This run uses the ASAP7 PDK with modified .lib files. The gates' delay, capacitance and power values were changed, so the results differ from those of the original ASAP7. The other PDK files (.lef, .gds, wire RC) are unchanged.

File: src/rtl/header.v
// ---------------------------------------------------------------------------
// header.v
// Screen geometry and pixel-entry widths shared by the pixel write queue and
// the code around it. Every define is guarded so this file and the copy in
// pixel_write_queue_pkg.sv can be read in either order without redefinition.
// ---------------------------------------------------------------------------
`ifndef SCR_WIDTH_BITS
`define SCR_WIDTH_BITS 8
`endif
`ifndef SCR_HEIGHT_BITS
`define SCR_HEIGHT_BITS 7
`endif
`ifndef COLOR_SIZE
`define COLOR_SIZE 3
`endif
`ifndef SCR_WIDTH
`define SCR_WIDTH 160
`endif
`ifndef SCR_HEIGHT
`define SCR_HEIGHT 120
`endif
`ifndef PIXEL_ENTRY_BITS
`define PIXEL_ENTRY_BITS (`SCR_WIDTH_BITS + `SCR_HEIGHT_BITS + `COLOR_SIZE)
`endif

File: src/rtl/pixel_write_queue_pkg.sv
// ---------------------------------------------------------------------------
// pixel_write_queue_pkg
// Shared types for the pixel write queue: drain FSM state, the packed pixel
// entry and an on-screen test used when clipping is built in.
// The geometry defines mirror header.v (same guarded values), so the package
// compiles whether or not header.v has already been read.
// ---------------------------------------------------------------------------
`ifndef SCR_WIDTH_BITS
`define SCR_WIDTH_BITS 8
`endif
`ifndef SCR_HEIGHT_BITS
`define SCR_HEIGHT_BITS 7
`endif
`ifndef COLOR_SIZE
`define COLOR_SIZE 3
`endif
`ifndef SCR_WIDTH
`define SCR_WIDTH 160
`endif
`ifndef SCR_HEIGHT
`define SCR_HEIGHT 120
`endif
`ifndef PIXEL_ENTRY_BITS
`define PIXEL_ENTRY_BITS (`SCR_WIDTH_BITS + `SCR_HEIGHT_BITS + `COLOR_SIZE)
`endif

package pixel_write_queue_pkg;

   localparam int X_W     = `SCR_WIDTH_BITS;
   localparam int Y_W     = `SCR_HEIGHT_BITS;
   localparam int C_W     = `COLOR_SIZE;
   localparam int ENTRY_W = `PIXEL_ENTRY_BITS;

   localparam int SCR_W_PIX = `SCR_WIDTH;
   localparam int SCR_H_PIX = `SCR_HEIGHT;

   localparam logic [X_W-1:0] X_LIMIT = X_W'(SCR_W_PIX);
   localparam logic [Y_W-1:0] Y_LIMIT = Y_W'(SCR_H_PIX);

   typedef enum logic {
      ST_IDLE = 1'b0,
      ST_PLOT = 1'b1
   } drain_state_e;

   // Field order matches the {x, y, colour} packing written to storage.
   typedef struct packed {
      logic [X_W-1:0] x;
      logic [Y_W-1:0] y;
      logic [C_W-1:0] c;
   } pixel_t;

   function automatic logic pixel_on_screen(input pixel_t p);
      return (p.x < X_LIMIT) && (p.y < Y_LIMIT);
   endfunction

endpackage

File: src/rtl/pixel_write_queue_mem.sv
// ---------------------------------------------------------------------------
// pixel_queue_mem
// Entry storage for the pixel write queue: DEPTH x WIDTH register array,
// synchronous write, asynchronous (combinational) read. No reset: stale
// contents are never observable because the owner tracks occupancy.
//
// Ports
//   clk_i    : clock, write occurs on rising edge
//   we_i     : write enable
//   waddr_i  : write address
//   wdata_i  : write data
//   raddr_i  : read address
//   rdata_o  : read data, combinational from raddr_i
// ---------------------------------------------------------------------------
module pixel_queue_mem
   import pixel_write_queue_pkg::*;
#(
   parameter int DEPTH = 8,
   parameter int WIDTH = ENTRY_W
) (
   input  logic                     clk_i,
   input  logic                     we_i,
   input  logic [$clog2(DEPTH)-1:0] waddr_i,
   input  logic [WIDTH-1:0]         wdata_i,
   input  logic [$clog2(DEPTH)-1:0] raddr_i,
   output logic [WIDTH-1:0]         rdata_o
);

   logic [WIDTH-1:0] mem_q [DEPTH];

   always_ff @(posedge clk_i) begin
      if (we_i) begin
         mem_q[waddr_i] <= wdata_i;
      end
   end

   assign rdata_o = mem_q[raddr_i];

endmodule

File: src/rtl/pixel_write_queue.sv
// ---------------------------------------------------------------------------
// pixel_write_queue
// Decouples an upstream painter from the VGA memory write port. Each rising
// edge of print_enable captures one {x, y, colour} pixel into a FIFO; a
// two-state drain FSM pops one entry per cycle whenever the queue is
// non-empty and vga_ready is high, presenting it with a one-cycle vga_plot
// strobe. A capture that finds the queue full (and no pop on that edge) is
// lost and sets the sticky overflow flag.
//
// Build option
//   PIXEL_CLIP_EN : when defined, captures outside the SCR_WIDTH x SCR_HEIGHT
//                   screen are dropped silently (not queued, no overflow).
//
// Ports
//   Clck         : clock, rising edge
//   Reset        : synchronous, active-high
//   paint_x_co   : painter x coordinate
//   paint_y_co   : painter y coordinate
//   color        : painter colour
//   print_enable : painter write level (one capture per high pulse)
//   vga_ready    : VGA write port can accept a write this cycle
//   vga_x/vga_y  : write address, held between pops
//   vga_colour   : write data, held between pops
//   vga_plot     : one-cycle write strobe per popped entry
//   full/empty   : queue occupancy flags
//   overflow     : sticky, a pixel was lost to a full queue
// ---------------------------------------------------------------------------
module pixel_write_queue
   import pixel_write_queue_pkg::*;
#(
   parameter int DEPTH = 8   // power of two, >= 2
) (
   input  logic                        Clck,
   input  logic                        Reset,
   input  logic [`SCR_WIDTH_BITS-1:0]  paint_x_co,
   input  logic [`SCR_HEIGHT_BITS-1:0] paint_y_co,
   input  logic [`COLOR_SIZE-1:0]      color,
   input  logic                        print_enable,
   input  logic                        vga_ready,
   output logic [`SCR_WIDTH_BITS-1:0]  vga_x,
   output logic [`SCR_HEIGHT_BITS-1:0] vga_y,
   output logic [`COLOR_SIZE-1:0]      vga_colour,
   output logic                        vga_plot,
   output logic                        full,
   output logic                        empty,
   output logic                        overflow
);

   localparam int AW = $clog2(DEPTH);
   localparam int CW = AW + 1;
   localparam logic [CW-1:0] DEPTH_C = CW'(DEPTH);

   // Previous-cycle print_enable for rising-edge capture.
   logic en_d;

   logic [AW-1:0] wptr_q,  wptr_d;
   logic [AW-1:0] rptr_q,  rptr_d;
   logic [CW-1:0] count_q, count_d;
   drain_state_e  state_q, state_d;
   pixel_t        out_q,   out_d;
   logic          ovf_q,   ovf_d;

   pixel_t             cap_pix;
   pixel_t             head_pix;
   logic [ENTRY_W-1:0] head_raw;
   logic               capture;
   logic               in_range;
   logic               pop;
   logic               push;

   assign cap_pix = '{x: paint_x_co, y: paint_y_co, c: color};
   assign capture = print_enable & ~en_d;

`ifdef PIXEL_CLIP_EN
   assign in_range = pixel_on_screen(cap_pix);
`else
   assign in_range = 1'b1;
`endif

   assign full  = (count_q == DEPTH_C);
   assign empty = (count_q == '0);

   // Drain FSM: PLOT for every cycle that pops, IDLE otherwise.
   always_comb begin
      state_d = ST_IDLE;
      if (!empty && vga_ready) begin
         state_d = ST_PLOT;
      end
   end

   assign pop = (state_d == ST_PLOT);

   // A full queue still accepts a capture when the same edge frees a slot.
   assign push = capture & in_range & (~full | pop);

   always_comb begin
      wptr_d  = wptr_q;
      rptr_d  = rptr_q;
      out_d   = out_q;
      count_d = count_q;
      ovf_d   = ovf_q | (capture & in_range & ~push);
      if (push) begin
         wptr_d = wptr_q + 1'b1;
      end
      if (pop) begin
         rptr_d = rptr_q + 1'b1;
         out_d  = head_pix;
      end
      // Simultaneous push and pop leave the count unchanged.
      unique case ({push, pop})
         2'b10:   count_d = count_q + 1'b1;
         2'b01:   count_d = count_q - 1'b1;
         default: count_d = count_q;
      endcase
   end

   always_ff @(posedge Clck) begin
      if (Reset) begin
         en_d    <= 1'b0;
         wptr_q  <= '0;
         rptr_q  <= '0;
         count_q <= '0;
         state_q <= ST_IDLE;
         out_q   <= '0;
         ovf_q   <= 1'b0;
      end else begin
         en_d    <= print_enable;
         wptr_q  <= wptr_d;
         rptr_q  <= rptr_d;
         count_q <= count_d;
         state_q <= state_d;
         out_q   <= out_d;
         ovf_q   <= ovf_d;
      end
   end

   pixel_queue_mem #(
      .DEPTH (DEPTH),
      .WIDTH (ENTRY_W)
   ) u_mem (
      .clk_i   (Clck),
      .we_i    (push),
      .waddr_i (wptr_q),
      .wdata_i (cap_pix),
      .raddr_i (rptr_q),
      .rdata_o (head_raw)
   );

   assign head_pix = pixel_t'(head_raw);

   assign vga_plot   = (state_q == ST_PLOT);
   assign vga_x      = out_q.x;
   assign vga_y      = out_q.y;
   assign vga_colour = out_q.c;
   assign overflow   = ovf_q;

endmodule

File: config.mk
export PLATFORM = asap7
export DESIGN_NAME = pixel_write_queue
export DESIGN_NICKNAME = d
export VERILOG_FILES = /design/src/rtl/header.v /design/src/rtl/pixel_write_queue_pkg.sv /design/src/rtl/pixel_write_queue_mem.sv /design/src/rtl/pixel_write_queue.sv
export SDC_FILE = /design/constraint.sdc
export NUM_CORES = 1
export LEC_CHECK = 0
export ABC_CLOCK_PERIOD_IN_PS = 730
export BUFFER_PORTS_ARGS = -buffer_cell BUFx3_ASAP7_75t_R
export CELL_PAD_IN_SITES_DETAIL_PLACEMENT = 1
export CELL_PAD_IN_SITES_GLOBAL_PLACEMENT = 2
export CORE_ASPECT_RATIO = 1.75
export CORE_UTILIZATION = 44
export CORNER = WC
export DETAILED_ROUTE_END_ITERATION = 12
export MAX_ROUTING_LAYER = M5
export PLACE_DENSITY = 0.95
export SLEW_MARGIN = 0
export SYNTH_ARGS = -nofsm -noshare
export SYNTH_HDL_FRONTEND = slang
export SYNTH_SLANG_ARGS = --single-unit
export WC_NLDM_LIB_FILES = /design/modified/asap7sc7p5t_AO_RVT_SS_nldm_211120.lib /design/modified/asap7sc7p5t_INVBUF_RVT_SS_nldm_220122.lib /design/modified/asap7sc7p5t_OA_RVT_SS_nldm_211120.lib /design/modified/asap7sc7p5t_SIMPLE_RVT_SS_nldm_211120.lib /design/modified/asap7sc7p5t_SEQ_RVT_SS_nldm_220123.lib
File: constraint.sdc
# times in ps, capacitances in fF
create_clock -name Clck -period 730 [get_ports Clck]
set_input_delay 146 -clock Clck [delete_from_list [all_inputs] [get_ports Clck]]
set_output_delay 146 -clock Clck [all_outputs]
set_load 0.5 [all_outputs]
File: asap7_excerpts/config.mk
# From asap7/config.mk (excerpt)
# A value set with ?= is a default, which the design's own settings replace.
export DONT_USE_CELLS          = *x1p*_ASAP7* *xp*_ASAP7*
export DONT_USE_CELLS          += SDF* ICG*
export IO_PLACER_H             ?= M4
export IO_PLACER_V             ?= M5
export MIN_ROUTING_LAYER       ?= M2
export MIN_CLK_ROUTING_LAYER   ?= M4
export MAX_ROUTING_LAYER       ?= M7
File: asap7_excerpts/tech.lef
# From asap7/lef/asap7_tech_1x_201209.lef (excerpt)
LAYER M1
  TYPE ROUTING ;
  DIRECTION VERTICAL ;
  PITCH 0.036 ;
  WIDTH 0.018 ;
END M1
LAYER M2
  TYPE ROUTING ;
  DIRECTION HORIZONTAL ;
  WIDTH 0.018 ;
  PITCH 0.045 0.036 ;
END M2
LAYER M3
  TYPE ROUTING ;
  DIRECTION VERTICAL ;
  PITCH 0.036 ;
  WIDTH 0.018 ;
END M3
LAYER M4
  TYPE ROUTING ;
  DIRECTION HORIZONTAL ;
  PITCH 0.048 ;
  WIDTH 0.024 ;
END M4
LAYER M5
  TYPE ROUTING ;
  DIRECTION VERTICAL ;
  PITCH 0.048 ;
  WIDTH 0.024 ;
END M5
LAYER M6
  TYPE ROUTING ;
  DIRECTION HORIZONTAL ;
  PITCH 0.064 ;
  WIDTH 0.032 ;
END M6
LAYER M7
  TYPE ROUTING ;
  DIRECTION VERTICAL ;
  PITCH 0.064 ;
  WIDTH 0.032 ;
  TYPE ROUTING ;
  DIRECTION VERTICAL ;
END M7
# From asap7/lef/asap7sc7p5t_28_R_1x_220121a.lef (excerpt)
SITE asap7sc7p5t
  CLASS CORE ;
  SIZE 0.054 BY 0.270 ;
END asap7sc7p5t
File: asap7_excerpts/setRC.tcl
# From asap7/setRC.tcl (excerpt)
# Resistance in kohm and capacitance in fF, per um of wire. Final timing uses extracted values instead.
set_layer_rc -layer M2 -resistance 4.62311E-02 -capacitance 1.84542E-01
set_layer_rc -layer M3 -resistance 3.63251E-02 -capacitance 1.53955E-01
set_layer_rc -layer M4 -resistance 2.03083E-02 -capacitance 1.89434E-01
set_layer_rc -layer M5 -resistance 1.93005E-02 -capacitance 1.71593E-01
set_layer_rc -layer M6 -resistance 1.18619E-02 -capacitance 1.76146E-01
set_layer_rc -layer M7 -resistance 1.25311E-02 -capacitance 1.47030E-01
set_wire_rc -signal -resistance 3.23151E-02 -capacitance 1.73323E-01
set_wire_rc -clock -resistance 5.13971E-02 -capacitance 1.44549E-01
File: asap7_excerpts/modified/cells.lib
/* Modified .lib (not the original ASAP7 values) */
/* Excerpt of the modified library that the flow read. It holds, for a selection of cell families,
   the type with the most total area after synthesis (run 1). Some cells of the worst setup path
   after synthesis (run 1) are included. Some of that path's arcs have their delay table, with only
   the index points near the path's slews and loads. Of an arc's conditions, only those that set its
   delay on the path are kept. The other tables are samples, cut to their first index points. All
   files have the units and conditions of the first. Everything else is left out. */
/* /design/modified/asap7sc7p5t_AO_RVT_SS_nldm_211120.lib (modified) */
library (asap7sc7p5t_AO_RVT_SS_nldm_211120) {
  delay_model : table_lookup;
  capacitive_load_unit (1,ff);
  leakage_power_unit : "1pW";
  time_unit : "1ps";
  voltage_unit : "1V";
  nom_voltage : 0.63;
  lu_table_template (delay_template_7x7_x1) {
    variable_1 : input_net_transition;
    variable_2 : total_output_net_capacitance;
  }
  power_lut_template (power_template_7x7_x1) {
    variable_1 : input_transition_time;
    variable_2 : total_output_net_capacitance;
  }
  cell (AO21x2_ASAP7_75t_R) {
    area : 0.10206;
    leakage_power () {
      value : 1433.22;
    }
    pin (Y) {
      direction : output;
      function : "(A1 * A2) + (B)";
      timing () {
        related_pin : "B";
        timing_sense : positive_unate;
        timing_type : combinational;
        when : "(!A1 * A2)";
        cell_rise (delay_template_7x7_x1) {
          index_1 ("5, 10, 20");
          index_2 ("1.44, 2.88");
          values ( \
            "18.6411, 22.9932", \
            "20.2015, 24.5184", \
            "23.2484, 27.5875" \
          );
        }
      }
      internal_power () {
        related_pin : "B";
        when : "(!A1 * !A2)";
        rise_power (power_template_7x7_x1) {
          index_1 ("5, 10");
          index_2 ("1.44, 2.88");
          values ( \
            "0.107506, 0.112277", \
            "0.106058, 0.110771" \
          );
        }
      }
    }
    pin (A1) {
      direction : input;
      capacitance : 0.566448;
      rise_capacitance : 0.566448;
      fall_capacitance : 0.558826;
    }
    pin (A2) {
      direction : input;
      capacitance : 0.582655;
      rise_capacitance : 0.582655;
      fall_capacitance : 0.58254;
    }
    pin (B) {
      direction : input;
      capacitance : 0.583317;
      rise_capacitance : 0.579187;
      fall_capacitance : 0.583317;
    }
  }
}
/* /design/modified/asap7sc7p5t_INVBUF_RVT_SS_nldm_220122.lib (modified) */
library (asap7sc7p5t_INVBUF_RVT_SS_nldm_211120) {
  lu_table_template (delay_template_7x7_x1) {
    variable_1 : input_net_transition;
    variable_2 : total_output_net_capacitance;
  }
  cell (BUFx12f_ASAP7_75t_R) {
    area : 0.26244;
    leakage_power () {
      value : 7241.86;
    }
    pin (Y) {
      direction : output;
      function : "A";
      timing () {
        related_pin : "A";
        timing_sense : positive_unate;
        timing_type : combinational;
        cell_rise (delay_template_7x7_x1) {
          index_1 ("10, 20, 40, 80");
          index_2 ("5.76, 11.52, 23.04");
          values ( \
            "19.8542, 23.2809, 29.3156", \
            "23.0188, 26.4232, 32.4787", \
            "28.6665, 32.1024, 38.1197", \
            "36.6383, 40.1765, 46.3696" \
          );
        }
      }
    }
    pin (A) {
      direction : input;
      capacitance : 2.41513;
      rise_capacitance : 2.41513;
      fall_capacitance : 2.41405;
    }
  }
  cell (INVx1_ASAP7_75t_R) {
    area : 0.04374;
    leakage_power () {
      value : 678.872;
    }
    pin (Y) {
      direction : output;
      function : "!A";
      timing () {
        related_pin : "A";
        timing_sense : negative_unate;
        timing_type : combinational;
        cell_rise (delay_template_7x7_x1) {
          index_1 ("5, 10, 20");
          index_2 ("0.72, 1.44, 2.88");
          values ( \
            "7.05458, 10.3825, 16.9539", \
            "8.3109, 11.6618, 18.2407", \
            "10.7991, 14.2204, 20.8141" \
          );
        }
      }
    }
    pin (A) {
      direction : input;
      capacitance : 0.538252;
      rise_capacitance : 0.538252;
      fall_capacitance : 0.537644;
    }
  }
}
/* /design/modified/asap7sc7p5t_OA_RVT_SS_nldm_211120.lib (modified) */
library (asap7sc7p5t_OA_RVT_SS_nldm_211120) {
  lu_table_template (delay_template_7x7_x1) {
    variable_1 : input_net_transition;
    variable_2 : total_output_net_capacitance;
  }
  cell (OA211x2_ASAP7_75t_R) {
    area : 0.11664;
    leakage_power () {
      value : 1571.3;
    }
    pin (Y) {
      direction : output;
      function : "(A1 * B * C) + (A2 * B * C)";
      timing () {
        related_pin : "B";
        timing_sense : positive_unate;
        timing_type : combinational;
        when : "(A1 * !A2 * C)";
        cell_rise (delay_template_7x7_x1) {
          index_1 ("10, 20, 40, 80");
          index_2 ("5.76, 11.52, 23.04");
          values ( \
            "50.2126, 67.2032, 99.6846", \
            "52.5016, 69.4899, 101.983", \
            "56.9853, 73.973, 106.468", \
            "64.8573, 81.8934, 114.416" \
          );
        }
      }
    }
    pin (A1) {
      direction : input;
      capacitance : 0.443468;
      rise_capacitance : 0.441053;
      fall_capacitance : 0.443468;
    }
    pin (A2) {
      direction : input;
      capacitance : 0.471775;
      rise_capacitance : 0.471775;
      fall_capacitance : 0.471334;
    }
    pin (B) {
      direction : input;
      capacitance : 0.357643;
      rise_capacitance : 0.357643;
      fall_capacitance : 0.352736;
    }
    pin (C) {
      direction : input;
      capacitance : 0.367653;
      rise_capacitance : 0.367653;
      fall_capacitance : 0.360904;
    }
  }
}
/* /design/modified/asap7sc7p5t_SIMPLE_RVT_SS_nldm_211120.lib (modified) */
library (asap7sc7p5t_SIMPLE_RVT_SS_nldm_211120) {
  lu_table_template (delay_template_7x7_x1) {
    variable_1 : input_net_transition;
    variable_2 : total_output_net_capacitance;
  }
  power_lut_template (power_template_7x7_x1) {
    variable_1 : input_transition_time;
    variable_2 : total_output_net_capacitance;
  }
  cell (AND2x4_ASAP7_75t_R) {
    area : 0.1458;
    pin (Y) {
      direction : output;
      function : "(A * B)";
      timing () {
        related_pin : "B";
        timing_sense : positive_unate;
        timing_type : combinational;
        cell_rise (delay_template_7x7_x1) {
          index_1 ("5, 10");
          index_2 ("2.88, 5.76");
          values ( \
            "27.8998, 33.7565", \
            "29.5058, 35.3525" \
          );
        }
      }
    }
    pin (A) {
      direction : input;
      capacitance : 0.819419;
      rise_capacitance : 0.819419;
      fall_capacitance : 0.802609;
    }
    pin (B) {
      direction : input;
      capacitance : 0.786791;
      rise_capacitance : 0.786327;
      fall_capacitance : 0.786791;
    }
  }
  cell (AND3x1_ASAP7_75t_R) {
    area : 0.08748;
    leakage_power () {
      value : 1040.38;
    }
    pin (Y) {
      direction : output;
      function : "(A * B * C)";
      timing () {
        related_pin : "C";
        timing_sense : positive_unate;
        timing_type : combinational;
        cell_rise (delay_template_7x7_x1) {
          index_1 ("5, 10, 20, 40");
          index_2 ("0.72, 1.44");
          values ( \
            "35.5338, 41.6685", \
            "36.7953, 42.9286", \
            "38.9567, 45.0616", \
            "42.8832, 49.0118" \
          );
        }
      }
      internal_power () {
        related_pin : "C";
        rise_power (power_template_7x7_x1) {
          index_1 ("5, 10");
          index_2 ("0.72, 1.44");
          values ( \
            "0.0468472, 0.048588", \
            "0.0457292, 0.0474314" \
          );
        }
      }
    }
    pin (A) {
      direction : input;
      capacitance : 0.471854;
      rise_capacitance : 0.47046;
      fall_capacitance : 0.471854;
    }
    pin (B) {
      direction : input;
      capacitance : 0.439574;
      rise_capacitance : 0.439574;
      fall_capacitance : 0.431706;
    }
    pin (C) {
      direction : input;
      capacitance : 0.438895;
      rise_capacitance : 0.438895;
      fall_capacitance : 0.429506;
    }
  }
  cell (FAx1_ASAP7_75t_R) {
    area : 0.20412;
    leakage_power () {
      value : 2529.18;
    }
    pin (CON) {
      direction : output;
      function : "(!A * !B) + (!A * !CI) + (!B * !CI)";
      timing () {
        related_pin : "A";
        timing_sense : negative_unate;
        timing_type : combinational;
        cell_rise (delay_template_7x7_x1) {
          index_1 ("5, 10");
          index_2 ("0.72, 1.44");
          values ( \
            "20.0266, 26.4333", \
            "21.1965, 27.6228" \
          );
        }
      }
    }
    pin (SN) {
      direction : output;
      function : "(A * B * !CI) + (A * !B * CI) + (!A * B * CI) + (!A * !B * !CI)";
    }
    pin (A) {
      direction : input;
      capacitance : 1.32832;
      rise_capacitance : 1.32832;
      fall_capacitance : 1.32571;
    }
    pin (B) {
      direction : input;
      capacitance : 1.45342;
      rise_capacitance : 1.45261;
      fall_capacitance : 1.45342;
    }
    pin (CI) {
      direction : input;
      capacitance : 1.10292;
      rise_capacitance : 1.09929;
      fall_capacitance : 1.10292;
    }
  }
  cell (NAND2x1_ASAP7_75t_R) {
    area : 0.08748;
    leakage_power () {
      value : 1019.9;
    }
    pin (Y) {
      direction : output;
      function : "(!A) + (!B)";
      timing () {
        related_pin : "A";
        timing_sense : negative_unate;
        timing_type : combinational;
        cell_rise (delay_template_7x7_x1) {
          index_1 ("5, 10, 20");
          index_2 ("0.72, 1.44, 2.88");
          values ( \
            "12.2279, 16.1052, 23.6965", \
            "13.5711, 17.4817, 25.1044", \
            "16.461, 20.3478, 27.9708" \
          );
        }
      }
    }
    pin (A) {
      direction : input;
      capacitance : 0.73067;
      rise_capacitance : 0.73067;
      fall_capacitance : 0.705012;
    }
    pin (B) {
      direction : input;
      capacitance : 0.730311;
      rise_capacitance : 0.730238;
      fall_capacitance : 0.730311;
    }
  }
  cell (NOR2x1_ASAP7_75t_R) {
    area : 0.08748;
    leakage_power () {
      value : 1163.18;
    }
    pin (Y) {
      direction : output;
      function : "(!A * !B)";
      timing () {
        related_pin : "A";
        timing_sense : negative_unate;
        timing_type : combinational;
        cell_rise (delay_template_7x7_x1) {
          index_1 ("5, 10");
          index_2 ("0.72, 1.44, 2.88");
          values ( \
            "8.64571, 11.5288, 17.232", \
            "9.65762, 12.5621, 18.2887" \
          );
        }
      }
    }
    pin (A) {
      direction : input;
      capacitance : 1.11884;
      rise_capacitance : 1.08658;
      fall_capacitance : 1.11884;
    }
    pin (B) {
      direction : input;
      capacitance : 1.13723;
      rise_capacitance : 1.13723;
      fall_capacitance : 1.13518;
    }
  }
  cell (OR3x1_ASAP7_75t_R) {
    area : 0.08748;
    leakage_power () {
      value : 1454.11;
    }
    pin (Y) {
      direction : output;
      function : "(A) + (B) + (C)";
      timing () {
        related_pin : "A";
        timing_sense : positive_unate;
        timing_type : combinational;
        cell_rise (delay_template_7x7_x1) {
          index_1 ("5, 10, 20");
          index_2 ("0.72, 1.44, 2.88");
          values ( \
            "20.0208, 25.0928, 34.8118", \
            "21.8358, 26.9328, 36.6975", \
            "25.4555, 30.5254, 40.1792" \
          );
        }
      }
    }
    pin (A) {
      direction : input;
      capacitance : 0.450327;
      rise_capacitance : 0.450327;
      fall_capacitance : 0.44972;
    }
    pin (B) {
      direction : input;
      capacitance : 0.41894;
      rise_capacitance : 0.413533;
      fall_capacitance : 0.41894;
    }
    pin (C) {
      direction : input;
      capacitance : 0.419368;
      rise_capacitance : 0.412042;
      fall_capacitance : 0.419368;
    }
  }
  cell (XOR2x1_ASAP7_75t_R) {
    area : 0.17496;
    leakage_power () {
      value : 3308.48;
    }
    pin (Y) {
      direction : output;
      function : "(A * !B) + (!A * B)";
      timing () {
        related_pin : "A";
        timing_sense : positive_unate;
        timing_type : combinational;
        when : "!B";
        cell_rise (delay_template_7x7_x1) {
          index_1 ("5, 10, 20");
          index_2 ("0.72, 1.44");
          values ( \
            "21.5518, 25.9193", \
            "23.1135, 27.479", \
            "26.2401, 30.5538" \
          );
        }
      }
    }
    pin (A) {
      direction : input;
      capacitance : 1.35128;
      rise_capacitance : 1.35128;
      fall_capacitance : 1.33562;
    }
    pin (B) {
      direction : input;
      capacitance : 1.35866;
      rise_capacitance : 1.35866;
      fall_capacitance : 1.31412;
    }
  }
}
/* /design/modified/asap7sc7p5t_SEQ_RVT_SS_nldm_220123.lib (modified) */
library (asap7sc7p5t_SEQ_RVT_SS_nldm_220123) {
  lu_table_template (delay_template_7x7) {
    variable_1 : input_net_transition;
    variable_2 : total_output_net_capacitance;
  }
  power_lut_template (passive_power_template_7x1) {
    variable_1 : input_transition_time;
  }
  cell (DFFHQNx1_ASAP7_75t_R) {
    area : 0.2916;
    leakage_power () {
      value : 3463.06;
    }
    pin (QN) {
      direction : output;
      function : "IQN";
      timing () {
        related_pin : "CLK";
        timing_sense : non_unate;
        timing_type : rising_edge;
        cell_rise (delay_template_7x7) {
          index_1 ("5, 10");
          index_2 ("0.72, 1.44, 2.88");
          values ( \
            "69.5824, 77.3, 89.9373", \
            "71.4075, 79.1199, 91.763" \
          );
        }
      }
    }
    pin (CLK) {
      direction : input;
      capacitance : 0.384109;
      rise_capacitance : 0.384048;
      fall_capacitance : 0.384109;
      internal_power () {
        when : "(!D * !QN)";
        fall_power (passive_power_template_7x1) {
          index_1 ("5, 10");
          values ( \
            "0.428737, 0.426739" \
          );
        }
      }
    }
    pin (D) {
      direction : input;
      capacitance : 0.451264;
      rise_capacitance : 0.451264;
      fall_capacitance : 0.446045;
    }
    ff (IQN,IQNN) {
      clocked_on : "CLK";
      next_state : "!D";
    }
  }
}
Results with the modified .lib:
# Word level (Yosys, flattened, before mapping)
# Memory sizes are Yosys's and may differ from the RTL's. A register that Yosys moved wholly into a read port is not among the register bits.
# Cells that the tools add are included.
# W data, S select, Z words.
# op_classes
reduce_logical	4
muxes	4
bitwise	8
n_addsub	4
eq_ne	3
# op_table
operator	n
$pmux W4 S2	1
$add A3 B1 Y3 const B	2
$add A4 B1 Y4 const B	1
$eq A4 B4 Y1 const B	1
$logic_not A4 Y1	1
$sub A4 B1 Y4 const B	1
$and A1 B1 Y1	3
$mux W1	3
$not A1 Y1	3
$eq A2 B1 Y1 const B	1
$eq A2 B2 Y1 const B	1
$or A1 B1 Y1	2
$reduce_bool A2 Y1	1
$logic_and A1 B1 Y1	1
$logic_not A1 Y1	1
# totals
in_bits	22
mem_count	1
word_cells	30
ramBits	144
ff_bits	13
out_inout_bits	22
# memory_table
memory	depth	width	rd	rd_clocked_by_memory_dff	wr	line	source
u_mem.mem_q	8	18	1	1	1	pixel_write_queue_mem.sv:29	logic [WIDTH-1:0] mem_q [DEPTH];

# Longest topological paths before layout
# Gate-level depths: netlist (run 1).
# depth
word_depth	9
depth_mapped	7
ltp_nobuf	6

# By module
# Synthesis (run 1) repeated with hierarchy kept, for this count alone.
# unflattened
hier_cells	938
area_unflattened_um2	119.629
# modules_own_cells
mod	seq_area_each_um2	cells_per_inst	area_each_um2	n_inst
pixel_queue_mem	41.990	754	95.601	1
pixel_write_queue	9.040	184	24.028	1

# Least setup slack after synthesis (run 1)
# OpenSTA, ideal clock, no wires.
# synth_timing
kind	input -> register
from	input print_enable
to	memory u_mem.mem_q[1][14] (netlist name)
path_buffers	2
t_arrival_ps	349.3
setup_ps	27.8
path_slack_ps	352.9
required_time_ps	702.2
cell_stages	6
path_cell_list	AND2x4 > OA211x2 > BUFx12f > BUFx12f > AND3x1 > AO21x2
# synth_between
elab_chain_len	4
# synth_rtl
element	line	source
start: declaration	pixel_write_queue.sv:38	input logic print_enable,
$and A1 B1 Y1	pixel_write_queue.sv:72	assign capture = print_enable & ~en_d;
$and A1 B1 Y1	pixel_write_queue.sv:94	assign push = capture & in_range & (~full | pop);
$mux W1	pixel_write_queue_mem.sv:32	if (we_i) begin
$mux W1 (not written as such)	pixel_write_queue_mem.sv:33	mem_q[waddr_i] <= wdata_i;
end: declaration	pixel_write_queue_mem.sv:29	
# Every way passes these cells.

# Worst setup path after layout (run 1)
# layout_timing
from	register count_q[0]
to	output empty
# layout_between
elab_chain_len	1
# layout_rtl
element	line	source
start: declaration	pixel_write_queue.sv:58	logic [CW-1:0] count_q, count_d;
start signal: assignment	pixel_write_queue.sv:130	count_q <= count_d;
$logic_not A4 Y1	pixel_write_queue.sv:81	assign empty = (count_q == '0);
end: declaration	pixel_write_queue.sv:45	output logic empty,
# Every way passes these cells.

# The excerpt's cells in the synthesized netlist (run 1)
# synth_cell_usage
cell	n	total_area_um2
DFFHQNx1	175	51.030
AND3x1	130	11.372
AO21x2	98	10.002
OA211x2	76	8.865
INVx1	154	6.736
NAND2x1	75	6.561
NOR2x1	43	3.762
BUFx12f	12	3.149
OR3x1	36	3.149
AND2x4	4	0.583
FAx1	1	0.204
XOR2x1	1	0.175
types not in the excerpt (25)	164	16.198
total	969	121.787

# Cell delays on the worst setup path before layout (run 1)
# OpenSTA, ideal clock, no wires.
# synth_path_start
kind	input -> register
input_arrival_ps	146.0
# synth_path_arcs
cell	pins	edge_in_out	input_slew_ps	fanout	load_fF	arc_delay_ps
AND2x4	B -> Y	rise -> rise	0.0	9	5.45	31.5
OA211x2	B -> Y	rise -> rise	28.4	4	6.75	57.3
BUFx12f	A -> Y	rise -> rise	51.3	10	14.27	35.8
BUFx12f	A -> Y	rise -> rise	22.2	10	4.39	22.8
AND3x1	C -> Y	rise -> rise	10.9	1	0.58	35.8
AO21x2	B -> Y	rise -> rise	19.2	1	0.45	20.0
# synth_capture
t_arrival_ps	349.3
required_time_ps	702.2
path_slack_ps	352.9

Results with the modified .lib:
==> impl_results.md, run 1 <==
* Status: complete, no violations
* Multi-input gate area at 56.2 sq um
* Req. time, crit path at 584 ps
* Largest net degree at the start of global routing at 79
* Clock transition at path regs at 16 ps
* TNS Setup at 0 ps
* Max Root-Sink Buffers at 2
* Switching pwr at 0.201 mW
* Sw frac at 0.315
* Vias in the first global route at 8144
* Area Growth Syn to Fin at 6.86%
* Fmax at 2040 MHz
* First-pass GRT wire length at 4.25 mm
* Clk network pwr share at 0.270
* Synthesis warning total at 1
* Count of final setup violators at 0
* TritonRoute pass-1 iters at 4
* Residual DRC count at 0
* Slew HR at 0.149
* Cell Area, Synth at 122 sq um
* Clock Skew at 9.05 ps
* RSZ-0062 raised after global routing: no
* Die X at 14.6 um
* DPL Wire Length at 1.66 mm
* Count of non-filler cells in the finished layout at 1145
* TritonCTS Buffers at 17
* Die Ht at 24.0 um
* Site Rows at 81
* Reg power frac at 0.473
* Skew-Pair Late Insertion Delay at 103 ps
* Grt ovf at 0
* Clock Tree Root: BUFx8
* Pint at 0.434 mW
* Startpoint Class: register
* Post_cts resized at 0
* Worst path arrival time at 343 ps
* CP Capture Type: primary output
* Net Count, Synth at 992
* Core Area at 274 sq um
* Sequential cell area at 51.1 sq um
* Slew @ Worst Pin at 272 ps
* Count leader, synth: DFFHQNx1
* CP Max Fanout at 8
* H-tree levels at 4
* Initial Util at 0.444
* #FFs+latches synth at 175
* Hold-fix buffers, CTS at 0
* Synth Instances at 969
* Synth top area share at 0.419
* Fill count at 1790
* Die area at 350 sq um
* Routability cong. at 0.547
* Crit Path Class: register to primary output
* Slew Viols, Final at 0
* Post-synthesis sequential area ratio at 0.419
* Post-DR wirelength/cell at 2.39 um
* All-Layer GR Usage at 0.126
* Area leader, netlist: DFFHQNx1
* Ys async rst share at 0
* P_leak at 1440 nW
* Number of buffers added on ports at 43
* Ports at 44
* Vias per cell at 7.25
* Pwr dens at 4890 nW/um^2
* Mean Syn Cell Area at 0.126 sq um
* Diode count at 0
* Initial drt markers at 220
* Yosys cell types at 37
* Post-CTS Setup Repair Bufs at 0
* Final period utilization at 0.670
* Post-synth top cells: DFFHQNx1 (175), INVx1 (154), AND3x1 (130)
* Logic gate share of total power at 0.256
* Dpl cells at 1113
* Hold Fails Final Rpt at 0
* Layout net count at 993
* HP Class: input pin to register
* Min Tclk post-route at 489 ps
* Number of clock sinks at 175
* CTS tree: done
* Largest cells by area after synthesis: DFFHQNx1 (42%), AND3x1 (9.3%), AO21x2 (8.2%)
* Drt total wl at 2.73 mm
* Max cap viols at 0
* Via count at 8296
* Worst VDD drop at 1600 uV
* Share of post-route cells with drive strength above 1 at 0.289
* Ys flop type: DFFHQNx1
* Detail Route Antenna Nets at 0
==> routing by layer <==
metal	share of wire	wire [um]	vias to the layer above	global-route usage
M2	0.37	1020	4695	0.200
M4	0.061	166	47	0.0229
M6	0	0	0	-
M1	-	-	3243	-
M3	0.55	1500	311	0.222
M5	0.015	42	0	0.0202
M7	0	0	-	-
==> worst paths after layout <==
check                           slack (ps)                 end               start  depth (start not counted)
worst max-delay path                   241               empty          count_q[0]                          2
worst min-delay path                    62          count_q[3]           vga_ready                          2
worst max register to register         244  u_mem.mem_q[5][12]          count_q[2]                          5
worst min register to register          86  u_mem.mem_q[3][15]  u_mem.mem_q[3][15]                          2
==> cells in the final DEF (no fill, tap or decap), drive strengths merged, types with 5 or more instances in the layout <==
cell	synthesis	layout
NOR2	44	44
DFFHQN	175	175
AO21	149	149
AO32	18	18
AND2	9	9
INV	154	162
BUF	70	76
AND3	130	130
NAND2	82	82
OR3	36	36
OA211	76	76
OR2	5	5
==> cell type report <==
cell class / instances / share of cell area
inverter: 154 / 0.0518
timing repair buffer: 52 / 0.0347
clock inverter: 8 / 0.00347
tap: 162 / 0.0363
sequential: 175 / 0.392
multi-input combinational: 570 / 0.432
clock buffer: 24 / 0.0495
==> power by group through the flow <==
stage	logic [mW]	clock network (mW)	registers, mW
3_5_place_dp	0.163	0	0.307
2_1_floorplan	0.144	0	0.300
6_report	0.163	0.172	0.301
5_1_grt	0.175	0.181	0.304
3_3_place_gp	0.161	0	0.306
4_1_cts	0.164	0.173	0.302
==> metrics by stage <==
stage               hold slack (ps)  cell area (sq um)  worst slack [ps]  power, mW  utilization
floorplan                      83.9                122               353      0.444            -
global placement               85.4                123               212      0.468        0.450
detailed placement             85.7                123               209      0.469        0.450
CTS                            59.8                130               238      0.639        0.475
global route                   59.6                130               227      0.659        0.475
finish                         61.8                130               241      0.636        0.475
==> state kept, by name, indices dropped and copies added, names as in the netlist <==
register     count
u_mem.mem_q    144
vga_x            8
vga_y            7
count_q          4
rptr_q           3
vga_colour       3
wptr_q           3
en_d             1
overflow         1
vga_plot         1
==> critical path, stage by stage, from the launching register on <==
cell      delay (ps)
DFFHQNx1         118
AND4x2            91
BUFx3             31
==> logic make-up (layout without fill, tap and decap cells) <==
kind of cell             Yosys count  count (layout)  synth area share
AND/OR/NAND/NOR                  312             312             0.234
XOR/XNOR                           2               2           0.00275
buffers and inverters            224             238             0.120
flip-flops                       175             175             0.419
AO/OA/AOI/OAI                    255             255             0.223
adder cells (fa/ha/maj)            1               1           0.00168
(Power assumes the default switching activity.)
==> run 2, diff against run 1 <==
- ABC_CLOCK_PERIOD_IN_PS: 730 -> 452
- CORE_UTILIZATION: 44 -> 41
- PLACE_DENSITY: 0.95 -> 0.93
- clock period: 730 -> 452 ps (I/O delays scaled with it)
Results with the modified .lib:
==> run 2 against run 1 <==
Effect of this change:
- cell count is 1.5% higher
- wire length up 3.9%
- highest routed layer unchanged
- power grew 62%
==> impl_results.md, run 2 (synthesis gave the netlist of run 1 again) <==
* Status: complete, no violations
* Worst Setup SP: count_q[0]
* Max Root-Sink Buffers at 2 (unchanged)
* Worst VDD drop at 2600 uV (+62%)
* DPL Wire Length at 1.76 mm (+6.0%)
* First-pass GRT wire length at 4.34 mm (+2.0%)
* Slew @ Worst Pin at 276 ps (+3.94 ps)
* Ports at 44 (unchanged)
* Drt total wl at 2.84 mm (+3.9%)
* Design area at 131 sq um (+0.99%)
* P_leak at 1460 nW (+1.5%)
* Max cap viols at 0 (unchanged)
* Site Rows at 84 (+3.7%)
* TritonCTS Buffers at 17 (unchanged)
* All-Layer GR Usage at 0.122 (-0.00422)
* Die Ht at 24.8 um (+3.3%)
* Share of post-route cells with drive strength above 1 at 0.296 (+0.00686)
* Routed length on M4 at 188 um (+13%)
* Slew Viols, Final at 0 (unchanged)
* Skew-Pair Late Insertion Delay at 102 ps (about the same)
* Clock transition at path regs at 16 ps (about the same)
* Post_cts resized at 0 (unchanged)
* Hold Fails Final Rpt at 0 (unchanged)
* Layout net count at 1005 (+1.2%)
* Largest reg by FF count: u_mem.mem_q
* Hold-fix buffers, CTS at 0 (unchanged)
* Req. time, crit path at 362 ps (-222 ps)
* Placed inst area at 125 sq um (+1.1%)
* Number of buffers added on ports at 43 (unchanged)
* Pwr dens at 7820 nW/um^2 (+60%)
* Clock Skew at 10.7 ps (+1.69 ps)
* R2r startpoint: count_q[2]
* Hold Path Origin: vga_ready
* Crit Path Class: register to primary output
* Most frequent cells in the layout: DFFHQNx1 (174), INVx1 (159), AND3x1 (130)
* Number of clock sinks at 175 (unchanged)
* Core Area at 294 sq um (+7.3%)
* Fin Hold WS at 6.94 ps (-54.8 ps)
* CP Max Fanout at 8 (unchanged)
* Worst path arrival time at 337 ps (-7 ps)
* Die X at 15.0 um (+3.1%)
* Most common cell after layout, fill and taps aside: DFFHQNx1
* Min Tclk post-route at 427 ps
* Residual DRC count at 0 (unchanged)
* HP Class: input pin to register
* Via count at 8383 (+1.0%)
* TNS Setup at 0 ps (unchanged)
* RSZ-0062 raised after global routing: no
* Post-route M2 wirelength at 1.03 mm (+0.59%)
* CTS tree: done
* CP Capture Type: primary output
* Largest net degree at the start of global routing at 65 (-18%)
* Count of final setup violators at 0 (unchanged)
* Clock Tree Root: BUFx8
* Grt ovf at 0 (unchanged)
* Post-DR wirelength/cell at 2.44 um (+2.4%)
* Initial Util at 0.414 (-0.0302)
* Detail Route Antenna Nets at 0 (unchanged)
* TritonRoute pass-1 iters at 6 (+2)
* Utilization after layout at 0.447 (-0.0279)
* Fmax at 2340 MHz
* Area Growth Syn to Fin at 7.91%
* Final period utilization at 0.945
* Slew HR at 0.137 (-0.0123)
* Vias in the first global route at 8176 (+0.39%)
* H-tree levels at 4 (unchanged)
* Routability cong. at 0.564 (+3.0%)
* Diode count at 0 (unchanged)
* M3 routed WL at 1.57 mm (+4.5%)
* Initial drt markers at 137 (-38%)
* Max reg flops at 144 (unchanged)
* Post-CTS Setup Repair Bufs at 0 (unchanged)
* Startpoint Class: register
* Die area at 373 sq um (+6.5%)
* Vias per cell at 7.21 (-0.43%)
-- run 2: worst paths after layout --
| check | to | slack, ps | cells past startpoint |
|---|---|---|---|
| worst max-delay path | empty | 25 | 2 |
| worst max register to register | u_mem.mem_q[4][4] | 44 | 5 |
| worst min-delay path | count_q[3] | 7 | 2 |
| worst min register to register | u_mem.mem_q[3][11] | 86 | 2 |
-- run 2: critical path, cell delays in order (launching register included) --
cell	delay [ps]
DFFHQNx1	115
AND4x2	88
BUFx3	30
-- run 2: where the power goes --
part | leakage [nW] | total, mW | internal [mW] | switching, mW
logic | 843 | 0.268 | 0.116 | 0.152
clock network | 92.0 | 0.275 | 0.139 | 0.137
registers | 523 | 0.484 | 0.445 | 0.0386
-- run 2: per-stage QoR --
step	setup slack, ps	power, mW	cells
floorplan	76.6	0.716	969
global placement	57.7	0.756	1131
detailed placement	50.8	0.760	1131
CTS	18.5	1.03	1162
global route	12.8	1.06	1162
finish	25.0	1.03	1162
-- run 2: cell type report --
type	instances	area, sq um
fill	1879	163
multi-input combinational	570	56.2
sequential	175	51.1
inverter	154	6.74
clock buffer	23	6.30
timing repair buffer	64	5.77
tap	168	4.90
clock inverter	8	0.467
-- run 2: metal layers --
metal | share of wire | GRT usage
M5 | 0.018 | 0.0214
M7 | 0 | -
M3 | 0.55 | 0.215
M4 | 0.066 | 0.0218
M6 | 0 | -
M2 | 0.36 | 0.192
==> run 3, diff against run 2 <==
--- a/config.mk
+++ b/config.mk
@@ -12,7 +12,8 @@
 export CORE_ASPECT_RATIO = 1.75
-export CORE_UTILIZATION = 41
+export CORE_UTILIZATION = 42
 export CORNER = WC
+export CTS_BUF_LIST = BUFx2_ASAP7_75t_R
 export DETAILED_ROUTE_END_ITERATION = 12
 export MAX_ROUTING_LAYER = M5
-export PLACE_DENSITY = 0.93
+export PLACE_DENSITY = 0.94
 export SLEW_MARGIN = 0
--- a/constraint.sdc
+++ b/constraint.sdc
@@ -4,2 +4,2 @@
 set_output_delay 90.4 -clock Clck [all_outputs]
-set_load 0.5 [all_outputs]
+set_load 5 [all_outputs]
Results with the modified .lib:
==> run 3 against run 2 <==
Effect of this change:
- clock skew decreased by 0.39 ps
- power fell by 11%
- critical path type unchanged
- largest power group unchanged
- die area decreased by 2.1%
- sequential power fell by 3%
- largest cell class unchanged
- first-iteration DRC count increased by 25%
- highest routed layer unchanged
==> impl_results.md, run 3 (synthesis gave the netlist of run 1 again) <==
* Status: complete, no violations
* CP Max Fanout at 6 (-2)
* Req. time, crit path at 362 ps (about the same)
* Core Area at 287 sq um (-2.4%)
* Slew HR at 0.177 (+0.0405)
* Initial Util at 0.425 (+0.0103)
* Ports at 44 (unchanged)
* Die Ht at 24.5 um (-1.1%)
* Residual DRC count at 0 (unchanged)
* Crit Path Class: register to primary output
* Clock Skew at 10.3 ps (-0.392 ps)
* Via count at 8560 (+2.1%)
* Post-DR wirelength/cell at 2.34 um (-4.3%)
* Number of buffers added on ports at 43 (unchanged)
* Largest net degree at the start of global routing at 88 (+35%)
* Logic gate share of total power at 0.335 (+0.074)
* Final setup margin at 22.4 ps (-2.64 ps)
* CTS tree: done
* HP Class: input pin to register
* Hold Fails Final Rpt at 0 (unchanged)
* TritonCTS Buffers at 17 (unchanged)
* Detail Route Antenna Nets at 0 (unchanged)
* Switching pwr at 0.331 mW (+1.1%)
* Clock Tree Root: BUFx2
* Layout net count at 1034 (+2.9%)
* Clock transition at path regs at 57 ps (+41 ps)
* All-Layer GR Usage at 0.120 (-0.00179)
* Share of post-route cells with drive strength above 1 at 0.320 (+0.0245)
* Max Root-Sink Buffers at 2 (unchanged)
* Initial drt markers at 171 (+25%)
* Area Growth Syn to Fin at 5.93%
* P_leak at 1410 nW (-3.5%)
* Drt total wl at 2.78 mm (-2.0%)
* Pre-CTS WS at 45.4 ps (-5.31 ps)
* TNS Setup at 0 ps (unchanged)
* Worst path arrival time at 339 ps (+3 ps)
* TritonRoute pass-1 iters at 4 (-2)
* CP Capture Type: primary output
* Most frequent cells in the layout: DFFHQNx1 (173), INVx1 (156), AND3x1 (130)
* Vias per cell at 7.19 (-0.29%)
* H-tree levels at 4 (unchanged)
* Slew @ Worst Pin at 263 ps (-13.0 ps)
* Worst VDD drop at 2460 uV (-5.2%)
* Reg power frac at 0.513 (+0.042)
* Clk network pwr share at 0.152 (-0.116)
* Die area at 365 sq um (-2.1%)
* Fmax at 2330 MHz (-0.61%)
* Number of clock sinks at 175 (unchanged)
* Startpoint Class: register
* Die X at 14.9 um (-1.0%)
* Skew-Pair Late Insertion Delay at 119 ps (+17 ps)
* Sw frac at 0.360 (+0.0419)
* Fill count at 1875 (-0.21%)
* Min Tclk post-route at 430 ps (+2.64 ps)
* Largest reg by FF count: u_mem.mem_q
* Count of final setup violators at 0 (unchanged)
* Site Rows at 83 (-1.2%)
* Most common cell after layout, fill and taps aside: DFFHQNx1
* Max cap viols at 0 (unchanged)
* First-pass GRT wire length at 4.27 mm (-1.7%)
* Pwr dens at 7120 nW/um^2 (-9.0%)
* Grt ovf at 0 (unchanged)
* DPL Wire Length at 1.68 mm (-4.9%)
* Final period utilization at 0.951 (+0.00583)
* Routability cong. at 0.559 (-0.82%)
* Slew Viols, Final at 0 (unchanged)
* Vias in the first global route at 8067 (-1.3%)
* Diode count at 0 (unchanged)
* Max reg flops at 144 (unchanged)
* Pint at 0.586 mW (-16%)
run 3: changes by cell type in the layout (fill, tap and decap cells not counted), sizes merged:
| cell | delta |
|---|---|
| BUF | +25 |
| INV | +5 |
run 3: what timing repair did:
item                                    in CTS  in global routing
resized for setup                            0                  0
pin swaps                                    0                  0
hold buffers                                22                  2
endpoints found under the hold margin       21                  2
gates cloned                                 0                  0
setup buffers                                5                  4
endpoints found under the setup margin       1                  1
run 3: cell type report:
type / count / area [sq um] / share of cell area
Inverter: 154 / 6.74 / 0.0522
Sequential cell: 175 / 51.1 / 0.396
Timing Repair Buffer: 93 / 7.90 / 0.0613
Clock inverter: 13 / 0.875 / 0.00678
Clock buffer: 19 / 1.39 / 0.0107
Multi-Input combinational cell: 570 / 56.2 / 0.436
Tap cell: 166 / 4.84 / 0.0375
run 3: final timing paths:
check | start | to | cells past startpoint | slack, ps
max | count_q[0] | empty | 3 | 22
min | paint_x_co[5] | u_mem.mem_q[0][15] | 3 | 16
max reg2reg | count_q[2] | u_mem.mem_q[6][12] | 6 | 46
min reg2reg | u_mem.mem_q[3][10] | u_mem.mem_q[3][10] | 2 | 85
run 3: power groups by stage:
stage	sequential [mW]	combinational, mW	clock, mW
floorplan	0.485	0.254	0
global placement	0.490	0.290	0
global route	0.475	0.325	0.152
finish	0.471	0.307	0.140
CTS	0.471	0.304	0.141
detailed placement	0.491	0.293	0
run 3: critical path, cell delays in order, from the launching register on:
cell and delay [ps]:
DFFHQNx1 88, BUFx3 35, AND4x2 61, BUFx3 35
run 3: metal layers:
metal	track usage	wire [um]	vias to the layer above
M1	-	-	3325
M2	0.193	1040	4852
M3	0.211	1540	338
M4	0.0202	160	45
M5	0.0190	41	0
M6	-	0	0
M7	-	0	-
run 3: stage by stage:
| step | cell area (sq um) | power, mW | utilization | hold WS, ps | instances |
|---|---|---|---|---|---|
| floorplan | 122 | 0.739 | - | 83.9 | 969 |
| global placement | 124 | 0.780 | 0.433 | 85.4 | 1125 |
| detailed placement | 124 | 0.784 | 0.433 | 85.6 | 1125 |
| CTS | 129 | 0.917 | 0.448 | 7.82 | 1184 |
| global route | 129 | 0.952 | 0.450 | 0.126 | 1190 |
| finish | 129 | 0.918 | 0.450 | 16.3 | 1190 |
